File: src/rtl/imem_loader_pkg.sv
// imem_loader shared types: FSM state encoding and stream framing sizes.
package imem_loader_pkg;

  typedef enum logic [2:0] {
    S_IDLE,
    S_HDR,
    S_DATA,
    S_WRITE,
    S_DONE,
    S_ERR
  } state_e;

  localparam logic [2:0] HDR_BYTES  = 3'd2;
  localparam logic [2:0] WORD_BYTES = 3'd4;

endpackage

File: src/rtl/byte_packer.sv
// MSB-first byte shift register; word_full marks the shift that completes
// a group of nbytes, after which the byte counter restarts.
module byte_packer (
  input  logic        CLK,
  input  logic        RST,
  input  logic        clr,
  input  logic        shift,
  input  logic [2:0]  nbytes,
  input  logic [7:0]  din,
  output logic [31:0] word,
  output logic        word_full
);

  logic [2:0] cnt;

  assign word_full = shift && (cnt == nbytes - 3'd1);

  always_ff @(posedge CLK) begin
    if (!RST) begin
      cnt  <= 3'd0;
      word <= 32'd0;
    end else begin
      if (clr)
        cnt <= 3'd0;
      else if (shift)
        cnt <= word_full ? 3'd0 : cnt + 3'd1;
      if (shift)
        word <= {word[23:0], din};
    end
  end

endmodule

File: src/rtl/imem_loader.sv
// Boot loader: streams a counted, big-endian program into the instruction
// memory while stalling the CPU, then returns the address port to fetch.
module imem_loader
  import imem_loader_pkg::*;
#(
  parameter int IMEM_SIZE = 128
) (
  input  logic        CLK,
  input  logic        RST,
  input  logic        load_start,
  input  logic        in_valid,
  input  logic [7:0]  in_data,
  output logic        in_ready,
  input  logic [31:0] cpu_pc,
  output logic [31:0] im_pc,
  output logic [31:0] im_wdata,
  output logic        im_we,
  output logic        cpu_run,
  output logic        busy,
  output logic        error,
  output logic [15:0] words_loaded
);

  localparam int AW =
    ($clog2(IMEM_SIZE) + 2 < 8) ? 8 : $clog2(IMEM_SIZE) + 2;

  state_e        state, state_n;
  logic [15:0]   count;
  logic [AW-1:0] addr;
  logic [31:0]   pk_word;
  logic          pk_full;
  logic          accept;
  logic          start;
  logic [15:0]   hdr;
  logic          hdr_ok;
  logic          last_word;

  assign accept    = in_valid && in_ready;
  assign start     = load_start &&
                     (state inside {S_IDLE, S_DONE, S_ERR});
  // header is decided on the second byte, before it lands in the packer
  assign hdr       = {pk_word[7:0], in_data};
  assign hdr_ok    = (hdr != 16'd0) && (hdr <= 16'(IMEM_SIZE));
  assign last_word = (words_loaded + 16'd1 == count);

  assign im_wdata = pk_word;
  assign im_pc    = busy ? 32'(addr) : cpu_pc;

  byte_packer u_pack (
    .CLK       (CLK),
    .RST       (RST),
    .clr       (start),
    .shift     (accept),
    .nbytes    ((state == S_HDR) ? HDR_BYTES : WORD_BYTES),
    .din       (in_data),
    .word      (pk_word),
    .word_full (pk_full)
  );

  always_comb begin
    state_n = state;
    unique case (state)
      S_IDLE:
        if (start) state_n = S_HDR;
      S_HDR:
        if (pk_full) state_n = hdr_ok ? S_DATA : S_ERR;
      S_DATA:
        if (pk_full) state_n = S_WRITE;
      S_WRITE:
        state_n = last_word ? S_DONE : S_DATA;
      S_DONE, S_ERR:
        if (start) state_n = S_HDR;
      default:
        state_n = S_IDLE;
    endcase
  end

  always_ff @(posedge CLK) begin
    if (!RST) begin
      state        <= S_IDLE;
      in_ready     <= 1'b0;
      im_we        <= 1'b0;
      cpu_run      <= 1'b0;
      busy         <= 1'b0;
      error        <= 1'b0;
      words_loaded <= 16'd0;
      count        <= 16'd0;
      addr         <= '0;
    end else begin
      state    <= state_n;
      busy     <= state_n inside {S_HDR, S_DATA, S_WRITE};
      in_ready <= state_n inside {S_HDR, S_DATA};
      im_we    <= (state_n == S_WRITE);
      cpu_run  <= (state_n == S_DONE);
      error    <= (state_n == S_ERR);
      if (start)
        words_loaded <= 16'd0;
      if (state == S_HDR && pk_full) begin
        count <= hdr;
        if (hdr_ok) begin
          words_loaded <= 16'd0;
          addr         <= '0;
        end
      end
      if (state == S_WRITE) begin
        addr         <= addr + AW'(4);
        words_loaded <= words_loaded + 16'd1;
      end
    end
  end

endmodule

File: config.mk
export PLATFORM = ihp-sg13g2
export DESIGN_NAME = imem_loader
export DESIGN_NICKNAME = d
export VERILOG_FILES = /design/src/rtl/imem_loader_pkg.sv /design/src/rtl/byte_packer.sv /design/src/rtl/imem_loader.sv
export SDC_FILE = /design/constraint.sdc
export NUM_CORES = 1
export LEC_CHECK = 0
export BUFFER_PORTS_ARGS = -buffer_cell sg13g2_buf_2
export CAP_MARGIN = 15
export CORE_MARGIN = 20
export CORE_UTILIZATION = 38
export CTS_BUF_LIST = sg13g2_buf_16
export CTS_CLUSTER_SIZE = 6
export DETAILED_ROUTE_END_ITERATION = 10
export HOLD_SLACK_MARGIN = 0.03
export PLACE_DENSITY = 0.56
export REMOVE_ABC_BUFFERS = 1
export SLEW_MARGIN = 0
export SYNTH_ARGS = -nofsm -noshare
export SYNTH_HDL_FRONTEND = slang
export SYNTH_SLANG_ARGS = --single-unit
File: constraint.sdc
create_clock -name CLK -period 3.4 [get_ports CLK]
set_clock_uncertainty 0.05 [all_clocks]
set_input_delay 0.17 -clock CLK [delete_from_list [all_inputs] [get_ports CLK]]
set_output_delay 0.17 -clock CLK [all_outputs]
set_load 0.05 [all_outputs]
==> results summary, run 1 <==
The worst setup path is launched from a flip-flop. The worst slew margin relative to its limit came out at between 80% and 90%. The number of antenna diodes in the final layout is 0. Compared with the post-synthesis result, the final layout area differs by 26.6%. For this run, the post-layout net count is 814. The post-cts resize count came out at 0. The number of iterations in the first detailed-routing pass is 4. The final weighted congestion of routability-driven global placement came out at a little under 0.6. The final count of hold timing violations was 0.

The number of global-route vias before repair came out at approximately 4,400. The die span in x is 190 um. Timing analysis after detailed placement gives a worst setup slack of 1.39 ns. The standard cell core area is 0.0221 sq mm. The TritonCTS buffer count is 17. The largest driver fanout on the critical path is 8. The ratio of final minimum period to clock period is 60.1%. The register bit count reported by yosys is between 80 and 90. The number of library cell types mapped by synthesis came out at 38. For the worst-skew pair, the clock arrives at the later sink with an insertion delay of 0.22 ns. Global routing finished with a remaining overflow of 0. The gate count of the mapped netlist came out at around 550. The minimum setup slack in the final design came out at approximately 1.4 ns.

The worst-case vdd ir drop came out at approximately 0.0034 V. The final critical delay including setup and external delays came out at 2.04 ns. The areal power density over the cells is approximately 240 mW/mm^2. Data on the critical path arrives at its endpoint at 2.08 ns. The initial standard-cell utilization of the core came out at roughly two fifths.

The total count of max-transition violations in the final report is 0. The routed design has slightly below 20,000 um of wire. The number of max-fanout violations in the final report came out at 1. For hold timing, the worst endpoint is count[3]$_SDFFE_PN0P_. The checks that failed: max-fanout violations. The run finished, with violations left. The cell sitting at the root of the clock tree is a buf_16. The row count is 39. The worst setup path is of the reg -> reg kind. The initial antenna violation count came to 0.

The first routing iteration left between 150 and 200 violations. The detailed-route wire length per cell came out at roughly 25 um. The proportion of layout cells with a drive suffix above 1 is between 20 and 25%. The clock transition time at the flip-flop clock pins of the worst setup and hold paths is approximately 0.020 ns.

The area of the multi-input gates is approximately 0.0039 sq mm. The number of sinks on the clock net came out at 82. The commonest register cell after synthesis is dfrbpq_1. Setup repair after global routing left no endpoint under its margin.

In this run the critical register-to-register path is captured at busy$_SDFF_PN0_. The cell depth of the worst flop-to-flop path is 9. The worst register-to-register path begins at words_loaded[2]$_SDFF_PN0_. The maximum number of pins on one net before global-route repair is 17.

At the pin with the least slew margin, the transition time is ~0.38 ns. The die area came out at about 0.036 sq mm. The I/O pin count is between 100 and 150. The flip-flop and latch area is between 0.004 and 0.005 sq mm.

The residual antenna-violating net count after detailed routing came out at 0. The class of the most critical hold timing path is in -> reg. The top achievable clock speed came out at roughly 0.49 GHz. Dividing the detail-routed via count by the number of cells gives around 5.5. The total of fill cells in the finished design came out at around 1,300.

The total number of yosys warnings is 1. The clock passes through at most 2 buffers. The first-pass GRT wire length came out at 30,000 um.

Of the synthesized area, sequential elements account for 46.7%. Global routing used 7.24% of the available tracks across all layers. The kind of end point of the critical path is a flip-flop. TritonCTS built the clock tree. The height of the die came out at between 150 and 200 um. Tap insertion was completed with 0 tapcells.

The cell depth of the worst min-delay path is 3. The setup violation total in the final timing report is 0. Max-cap violations in this run came to 0. The mapped netlist covers roughly 0.0086 sq mm. STA puts the critical path data required time at between 3 and 4 ns.

For flop-to-flop paths, the worst setup slack is 1.36 ns. The synthesized area divided by synthesized cell count is 15.7 sq um. After clock tree synthesis, the setup repair step added 0 buffers. The minimum hold slack is between 0.09 and 0.1 ns. The startpoint identified for the worst hold timing path is in_data[3].

The number of I/O port buffers is about 130. The post-detailed-placement half-perimeter wirelength came out at ~16,000 um. For this design the static power due to leakage is approximately 0.75 uW.

The routed layout has roughly 4,300 vias. The number of remaining DRC errors came out at 0. The deepest level of the CTS H-tree came out at 4. The setup total negative slack is 0 ns.

The quantity of hold-fixing buffers added after cts came out at 0.
## routing by layer
layer | routed length (um) | part of all wire [%] | global-route usage (%) | up-vias
Metal5 | 0 | 0 | 0 | -
Metal4 | 308 | 1.6 | 0 | 0
Metal3 | 8470 | 44 | 11.3 | 48
Metal2 | 10400 | 54 | 18.5 | 1954
Metal1 | - | - | - | 2308
## worst max-delay path, cell delays in order (launching register included)
cell	delay, ns
dfrbpq_1	0.26
nand4_1	0.36
buf_1	0.20
nor2_1	0.22
xnor2_1	0.12
mux2_1	0.14
nor4_2	0.18
nand4_1	0.22
a21oi_2	0.12
nor3_1	0.05
## synth_stat cells, types with 5 or more instances
master	n	share of area [%]
a21oi_1	77	8.1
buf_8	8	2.2
xnor2_1	10	1.7
and2_1	8	0.84
buf_2	6	0.63
nor3_1	12	1.3
dfrbpq_1	82	47
xor2_1	5	0.84
nand2b_1	24	2.5
o21ai_1	23	2.4
nor2b_1	37	3.9
buf_1	31	2.6
nand3_1	39	4.1
nand2_1	72	6.1
a22oi_1	9	1.1
mux2_1	13	2.7
nand4_1	7	0.89
nor2_1	30	2.5
inv_1	11	0.70
nor4_1	7	0.89
## cell usage in the layout, fill, tap and decap left out, types with 5 or more instances in the layout
| cell | Yosys | final |
|---|---|---|
| buf_2 | 6 | 128 |
| dfrbpq_1 | 82 | 82 |
| tiehi | 1 | 82 |
| a21oi_1 | 77 | 77 |
| nand2_1 | 72 | 72 |
| buf_1 | 31 | 43 |
| nand3_1 | 39 | 39 |
| nor2b_1 | 37 | 37 |
| nor2_1 | 30 | 30 |
| inv_1 | 11 | 25 |
| nand2b_1 | 24 | 24 |
| o21ai_1 | 23 | 23 |
| buf_16 | 3 | 17 |
| mux2_1 | 13 | 13 |
| nor3_1 | 12 | 12 |
| xnor2_1 | 10 | 10 |
| a22oi_1 | 9 | 9 |
| and2_1 | 8 | 8 |
| nor4_1 | 7 | 7 |
| nand4_1 | 7 | 7 |
| xor2_1 | 5 | 5 |
## area by class of cell
| cell class | count | share of cell area (%) |
|---|---|---|
| timing repair buffer | 171 | 13.5 |
| clock buffer | 17 | 7.08 |
| clock inverter | 14 | 0.700 |
| tie | 82 | 5.46 |
| inverter | 11 | 0.550 |
| sequential | 82 | 36.9 |
| multi-input combinational | 405 | 35.8 |
## worst max path at each step
stage / endpoint / slack (ns) / start
final: busy$_SDFF_PN0_ / 1.36 / words_loaded[2]$_SDFF_PN0_
after floorplan: words_loaded[1]$_SDFF_PN0_ / 1.36 / in_ready$_SDFF_PN0_
after global placement: busy$_SDFF_PN0_ / 1.50 / words_loaded[3]$_SDFF_PN0_
after detailed placement: busy$_SDFF_PN0_ / 1.39 / words_loaded[3]$_SDFF_PN0_
after global routing: busy$_SDFF_PN0_ / 1.18 / words_loaded[2]$_SDFF_PN0_
after CTS: busy$_SDFF_PN0_ / 1.38 / words_loaded[3]$_SDFF_PN0_
## registers in the layout, summed over array words and instances (netlist names)
| signal | flops |
|---|---|
| u_pack.cnt | 3 |
| busy | 1 |
| in_ready | 1 |
| state | 3 |
| u_pack.word | 32 |
| im_we | 1 |
| error | 1 |
| cpu_run | 1 |
| words_loaded | 16 |
| addr | 7 |
| count | 16 |
## power breakdown
part	switching (uW)	internal (uW)
logic	126	56.7
clock network	324	733
registers	7.96	1320
total	459	2110
## cell families after synthesis
kind of cell           after synthesis  share of synthesized area, %
AO/OA/AOI/OAI                      116                          12.8
XOR/XNOR                            15                          2.53
buffers and inverters               60                          7.89
flip-flops                          82                          46.7
multiplexers                        13                          2.74
other                                1                        0.0844
AND/OR/NAND/NOR                    261                          27.2
## through the flow
step	total power (uW)	instance area [sq um]	util (%)	std cells
after floorplan	1440	8570	-	580
after global placement	1520	10000	45.4	751
after detailed placement	1520	10000	45.4	751
after CTS	2590	10900	49.2	782
after global routing	2640	10900	49.2	782
final	2570	10900	49.2	782
Note: power is estimated with default switching activity, not from simulation.
==> run 2, diff against run 1 <==
- ABC_AREA: unset -> 1
- PLACE_DENSITY: 0.56 -> 0.57
- clock period: 3.4 -> 2 ns (I/O delays scaled with it)
==> run 2 against run 1 <==
Compared with the run above:
- the run ends with max-fanout violations, negative setup slack unresolved
- hold slack improved by 0.078 ns
- register-to-register slack got worse by 1.4 ns
- highest routed layer is now Metal5
- sequential power increased by 74%
==> results summary, run 2 <==
The final critical delay including setup and external delays came out at 2.01 ns. The final reports fail on max-fanout violations, negative setup slack. The gate count of the mapped netlist is 545.

The number of sinks on the clock net came out at slightly above 80. Summing the sequential cell areas from Yosys gives approximately half of the chip area. The initial antenna violation count came out at 0. Setup repair after global routing could not meet its margin everywhere. The largest driver fanout on the critical path is 5. The die covers ~0.034 sq mm. TritonCTS built the clock tree.

The total wirelength of the detailed-routed design is 17,800 um. The most used flip-flop cell after synthesis is dfrbpq_1. The final layout contains between 800 and 900 nets.

The clock network latency to the later pin of the worst-skew pair came out at roughly 0.22 ns. The number of max-fanout violations in the final report came out at 1. The flip-flop and latch area came out at roughly 0.0040 sq mm. The required time at the worst-slack endpoint is 2.04 ns. The sequential cell fraction of total power is roughly half. The largest registers in the layout are u_pack.word (32), count (16), words_loaded (16). The worst slew margin relative to its limit came out at ~90%.

By area the synthesized netlist is led by dfrbpq_1 (51%), a21oi_1 (9.3%), nand2_1 (7.9%). The worst-case vdd ir drop came out at roughly 0.012 V. The kind of end point of the critical path is a flip-flop. Summed over all layers, the global routing overflow is 0. The cell total after placement came out at 767. The net load switching power came out at a little under 900 uW. The count of vias placed by the detailed router is around 4,200. Counting instances in the post-synthesis netlist gives the leading cell types as nand2_1 (85), dfrbpq_1 (82), a21oi_1 (80).

The most numerous cell in the Yosys netlist is nand2_1. The cell depth of the worst min-delay path came out at 5. The synthesized netlist occupies a cell area of 0.00784 sq mm. The setup violation total in the final timing report came out at 1. The internal power came out at between 3000 and 4000 uW. The actual slew at the worst max-slew pin came out at 0.291 ns. The number of max-cap violations is 0. The routed length on Metal4 came out at between 200 and 300 um. After layout, the worst setup slack is -0.00700 ns.

The I/O pin count came out at 129. The height of the die came out at about 180 um. The number of antenna diodes in the final layout is 0.

The wire length on Metal3 came out at a little over 8000 um. The run finished, with violations left. The length of routed wiring on Metal2 came out at between 9000 and 10,000 um. The die span in x is 184 um. Buffers inserted during clock tree synthesis total 17. The final weighted congestion of routability-driven global placement is approximately 0.58.

The core region is 0.0200 sq mm. The maximum number of pins on one net before global-route repair is 17. The cell depth of the worst flop-to-flop path came out at 14. Fill cells in the final layout number about 1,200. In the layout the commonest cells are buf_2 (134), inv_1 (85), tiehi (82). The global-route total usage across every layer came out at under 10%. The clock transition time at the flip-flop clock pins of the worst setup and hold paths came out at 0.02 ns. The flip-flop count of the largest register, all copies and words added is 32. The initial standard-cell utilization of the core is about two fifths.

The highest metal layer with signal wires is Metal5. The post-detailed-placement half-perimeter wirelength is approximately 14,000 um. The row count is 37. The layout overhead on the synthesized area came out at 38.1%. The final count of hold timing violations came to 0. Net switching is about a fifth of the power.

The critical path class is reg -> reg. The number of iterations in the first detailed-routing pass is 4. The maximum buffer depth of the clock tree is 2. The total number of yosys warnings is 1. Summed over all cells, the static leakage comes to approximately 0.63 uW. The worst path arrival time is 2.04 ns.

The design received a total of 0 well taps at floorplan. In this run, distinct cell masters in the synthesized netlist total 25. Leaving out fill and tap cells, the most frequent cell in the layout is buf_2. The count of placed standard cells in the final layout, fillers left out came out at 821. The class of the most critical hold timing path is in -> reg. For this design the ratio of total power to cell area is 421 mW/mm^2. After synthesis, the mean cell area works out to roughly 14 sq um. The fraction of power consumed by combinational cells is 10.0%. The register bit count reported by yosys is 82.

The number of remaining DRC errors is 0. The buffer type at the clock tree root is buf_16. The first-iteration detailed-routing DRC count is about 170. The proportion of layout cells with a drive suffix above 1 is around a fifth. The number of I/O port buffers came out at around 130.

Summed over all instances, the cell type with the most area after synthesis is dfrbpq_1. The area of the multi-input gates came out at between 0.003 and 0.004 sq mm. The share of total power in the clock network came out at 39.4%. The power after layout is around 4600 uW. The area share of the largest cell type after synthesis is between 50% and 60%. The detail route stage leaves a number of antenna-violating nets equal to 0. The first-pass GRT wire length is roughly 27,000 um. The top achievable clock speed came out at approximately 0.50 GHz. The setup total negative slack came out at -0.00700 ns. In this run the number of H-tree levels came out at 4.

More flip-flops sit in one register than any other, and that register is u_pack.word. The total count of max-transition violations in the final report came out at 0. After detailed routing, the average wire length per cell comes to between 20 and 25 um.

The detailed-route vias per instance is around 5.2. The worst setup path is launched from a flip-flop. The number of global-route vias before repair is roughly 4,200. Dividing the final minimum period by the clock period gives 100%.
[run 2: path summary, 6_finish.rpt]
check	slack (ns)	end	startpoint
setup / recovery	-0.007	cpu_run$_SDFF_PN0_	words_loaded[1]$_SDFF_PN0_
setup reg to reg	-0.007	cpu_run$_SDFF_PN0_	words_loaded[1]$_SDFF_PN0_
hold reg to reg	0.25	u_pack.word[17]$_SDFFE_PN0P_	u_pack.word[17]$_SDFFE_PN0P_
hold / removal	0.17	u_pack.cnt[1]$_SDFFE_PP0P_	in_valid
[run 2: cell type report]
class,count,area share (%)
Tie cell,82,5.50
Timing Repair Buffer,192,15.9
Multi-Input combinational cell,361,30.0
Inverter,73,3.70
Clock inverter,14,0.704
Clock buffer,17,7.12
Sequential cell,82,37.2
[run 2: worst max-delay path: stages, from the launching register on]
cell      delay [ns]
dfrbpq_2        0.21
nand2_2         0.09
nor3_2          0.11
nand4_1         0.17
nor3_2          0.12
nand3_1         0.14
nor3_2          0.17
nand3_1         0.21
nand2_1         0.07
nand2_1         0.07
nand2_2         0.04
nand3_1         0.09
nor3_2          0.14
o21ai_1         0.13
nor2_1          0.08
[run 2: metrics by stage]
stage	utilization, %	hold slack [ns]	instance area (sq um)	setup WS, ns
6_report	54.1	0.172	10800	-0.00700
5_1_grt	54.1	0.193	10800	-0.239
3_5_place_dp	48.3	0.239	9670	0.0263
3_3_place_gp	48.3	0.238	9670	0.0798
2_1_floorplan	-	0.137	8210	-1.76
4_1_cts	53.1	0.0377	10600	0.0122
[run 2: power by group through the flow]
| stage | Combinational [uW] | Sequential (uW) | Clock (uW) |
|---|---|---|---|
| 2_1_floorplan | 200 | 2400 | 0 |
| 3_3_place_gp | 442 | 2330 | 0 |
| 3_5_place_dp | 445 | 2330 | 0 |
| 4_1_cts | 455 | 2310 | 1830 |
| 5_1_grt | 493 | 2310 | 1900 |
| 6_report | 457 | 2310 | 1800 |
[run 2: cell families (layout without fill, tap and decap cells)]
kind of cell    Yosys count  after routing  synth area share (%)
other cells               1             82                0.0926
simple gates            217            217                  23.4
buf+inv                 101            296                  7.89
flops                    82             82                  51.2
compound gates          137            137                  16.1
xor+xnor                  7              7                  1.30
[run 2: repair_timing]
| item | in CTS | in global routing |
|---|---|---|
| hold buffers | 7 | 2 |
| gates resized for setup | 3 | 19 |
| setup endpoints to repair | 1 | 14 |
| setup buffers | 0 | 14 |
| pin swaps | 2 | 20 |
| endpoints found under the hold margin | 7 | 3 |
[run 2: routing by layer]
layer   track usage, %  vias to the layer above
Metal5               0                        -
Metal4               0                        2
Metal3            11.6                       58
Metal2            17.4                     1884
Metal1               -                     2300
==> run 3, diff against run 2 <==
- CORE_UTILIZATION: 38 -> 40
- PLACE_DENSITY: 0.57 -> 0.6
==> run 3 against run 2 <==
Compared with the run above:
- the flow still finishes with violations (max-fanout violations, negative setup slack)
- first-iteration DRC count fell by 2.3%
- critical path depth did not move
- register-to-register slack got worse by 0.03 ns
- sequential power hardly changed
- sequential share of layout area increased by 0.44 points
- cell area decreased by 1.2%
- via count is 0.33% lower
- total power barely moved
- routed wire length down 2.1%
- clock power barely moved
- clock-buffer cell count unchanged
- global-route usage up 0.17 points
==> results summary, run 3 (synthesis gave the netlist of run 2 again) <==
The clock reaches the later pin of the worst-skew pair after around 0.22 ns. The residual antenna-violating net count after detailed routing is 0. The path class of the tightest hold or removal check is in -> reg. The cell that appears most often on the critical path is nor3_2. The number of I/O port buffers came out at 128.

In this run the worst path has a maximum fanout of 6. Cells with a size suffix above 1 make up 20.3% of the layout. TritonCTS built the clock tree. The initial standard-cell utilization of the core is 41.2%.

The final instance area came out at between 0.01 and 0.015 sq mm. The pre-antenna-repair detailed-routing pass consisted of 4 iterations. The maximum number of pins on one net before global-route repair came out at 17.

The TritonCTS buffer count came out at 17. The flow inserted 0 tap cells. The die span in x came out at between 150 and 200 um.

between 100 and 150 I/O pins were placed. The library cell used most frequently in the layout, excluding fill and tap cells, is buf_2. The total of fill cells in the finished design is 1,091. For this block, the initial DRC count from the detailed router was 170. Routability-driven placement finished with a final weighted congestion of roughly 0.57.

The post-detailed-placement half-perimeter wirelength is around 14,000 um. The worst slack after detailed placement is slightly below 0.03 ns. The master of the slowest instance on the critical path is dfrbpq_2. After layout, the minimum clock period comes to just over 2 ns. The static power due to leakage came out at between 0.5 and 0.6 uW. The final critical path takes up 102% of the cycle. The required time at the worst-slack endpoint came out at ~2.0 ns.

At the pin with the least slew margin, the transition time is between 0.2 and 0.25 ns. Clock-pin slew was measured on the worst setup and hold paths at around 0.020 ns. Summing over every cut layer, the via total after detailed routing is between 4,000 and 5,000. The end of the critical path is error$_SDFF_PN0_. The minimum setup slack in the final design came out at -0.0382 ns. The beginning of the worst hold path is in_data[5]. The setup violation total in the final timing report is 3. The capture instance of the worst register-to-register path is error$_SDFF_PN0_.

The detailed-route wire length per cell is approximately 21 um. The library cells used most frequently in the layout, excluding fill and tap cells, are buf_2 (133), inv_1 (86), nand2_1 (83). The deepest level of the CTS H-tree is 4. The number of max-cap violations is 0. The largest registers in the layout are u_pack.word (32), count (16), words_loaded (16). The worst-case vdd ir drop came out at ~0.0042 V. The number of sinks on the clock net is slightly above 80. Using the TritonRoute via totals, the vias-per-cell ratio works out to ~5.2. The number of remaining DRC errors came out at 0. STA classifies the critical path startpoint as a flip-flop. The checks that failed: max-fanout violations, negative setup slack. The worst path arrival time came out at 2.08 ns. The top achievable clock speed is a little under 0.5 GHz.

The number of global-route vias before repair came to roughly 4,300. The critical path in this run is classified as reg -> reg. The setup slack of the worst register-to-register path came out at -0.04 ns. The die area came out at roughly 0.032 sq mm. The placed standard-cell area is 0.00966 sq mm. The number of max-fanout violations in the final report is 1.

After floorplanning, the core was divided into 36 placement rows. After detailed routing, the total wire length is between 15,000 and 20,000 um. The maximum buffer depth of the clock tree is 2. u_pack.word holds more flip-flops than any other register. Setup repair after global routing could not meet its margin everywhere. The standard cell core area is between 0.015 and 0.02 sq mm. The layout overhead on the synthesized area is 36.5%. The global-route total usage across every layer came out at between 7 and 8%. The initial antenna violation count was 0.

The total count of max-transition violations in the final report came out at 0. Summed over all layers, the global routing overflow is 0. The worst register-to-register path begins at words_loaded[1]$_SDFF_PN0_. Adding up every negative setup slack in the final design gives -0.0908 ns. The die is 180 um tall. The critical path goes through nand2_2 > nor3_2 > nand4_1 > nor3_2 > nand3_1 > nor3_2 > nand3_1 > nand2_1 > nand2_1 > nand2_1 > nand3_1 > nor3_2 > o21ai_1 > nor2_1. The first-pass GRT wire length is ~27,000 um. The power after layout came out at ~4600 uW.

The run finished, with violations left. The register with the most flip-flops in the layout has 32 of them. The final design utilization came out at 56.3%. The layout net count is 843. The critical path launch point is words_loaded[1]$_SDFF_PN0_. Headroom to the max-slew limit came out at approximately nine tenths. The areal power density over the cells is around 430 mW/mm^2. The largest single stage delay on the critical path is about 0.21 ns.

In this run the clock root is driven by a buf_16. The final count of hold timing violations is 0. STA classifies the critical path endpoint as a flip-flop.

The number of antenna cells inserted is 0. For the worst flop-to-flop path, the logic depth is 14.
-- run 3: area by class of cell --
| cell class | count | area [sq um] | share of cell area (%) |
|---|---|---|---|
| Inverter | 73 | 399 | 3.73 |
| Tie cell | 82 | 595 | 5.56 |
| Timing Repair Buffer | 182 | 1630 | 15.2 |
| Clock buffer | 17 | 771 | 7.20 |
| Multi-Input combinational cell | 361 | 3210 | 30.0 |
| Sequential cell | 82 | 4020 | 37.6 |
| Clock inverter | 14 | 76.2 | 0.712 |
-- run 3: worst min-delay path by stage --
stage | end | slack, ns | cells past startpoint
2_1_floorplan | addr[2]$_SDFFE_PN0P_ | 0.14 | 2
3_3_place_gp | count[3]$_SDFFE_PN0P_ | 0.24 | 3
3_5_place_dp | count[3]$_SDFFE_PN0P_ | 0.24 | 3
4_1_cts | count[5]$_SDFFE_PN0P_ | 0.05 | 3
5_1_grt | count[5]$_SDFFE_PN0P_ | 0.08 | 3
6_report | count[5]$_SDFFE_PN0P_ | 0.06 | 3
-- run 3: report_power, final --
part	switching (uW)	internal [uW]
Sequential	21.5	2290
Combinational	319	134
Clock	554	1250
-- run 3: routing by layer --
layer	global-route usage, %	wire [um]	vias to the layer above	part of all wire [%]
Metal5	0	37	-	0.21
Metal3	11.4	7820	83	45
Metal2	18.2	9030	1857	52
Metal4	0.234	547	2	3.1
Metal1	-	-	2288	-
-- run 3: metrics by stage --
step                      std cells  hold WS [ns]
after floorplan                 598         0.137
after global placement          766         0.237
after detailed placement        766         0.238
after CTS                       804        0.0534
after global routing            811        0.0825
final                           811        0.0607
-- run 3: worst max-delay path: cells and delay by family, from the launching register on --
kind	cells	cell delay (ns)
AOI/OAI and AO/OA	1	0.13
and+or+nand+nor	13	1.52
DFF	1	0.21
-- run 3: timing repair --
action,CTS,global route
endpoints found under the setup margin,1,14
setup buffers,0,7
hold buffers,7,0
gates resized for setup,2,9
endpoints found under the hold margin,7,0
pin swaps,0,7
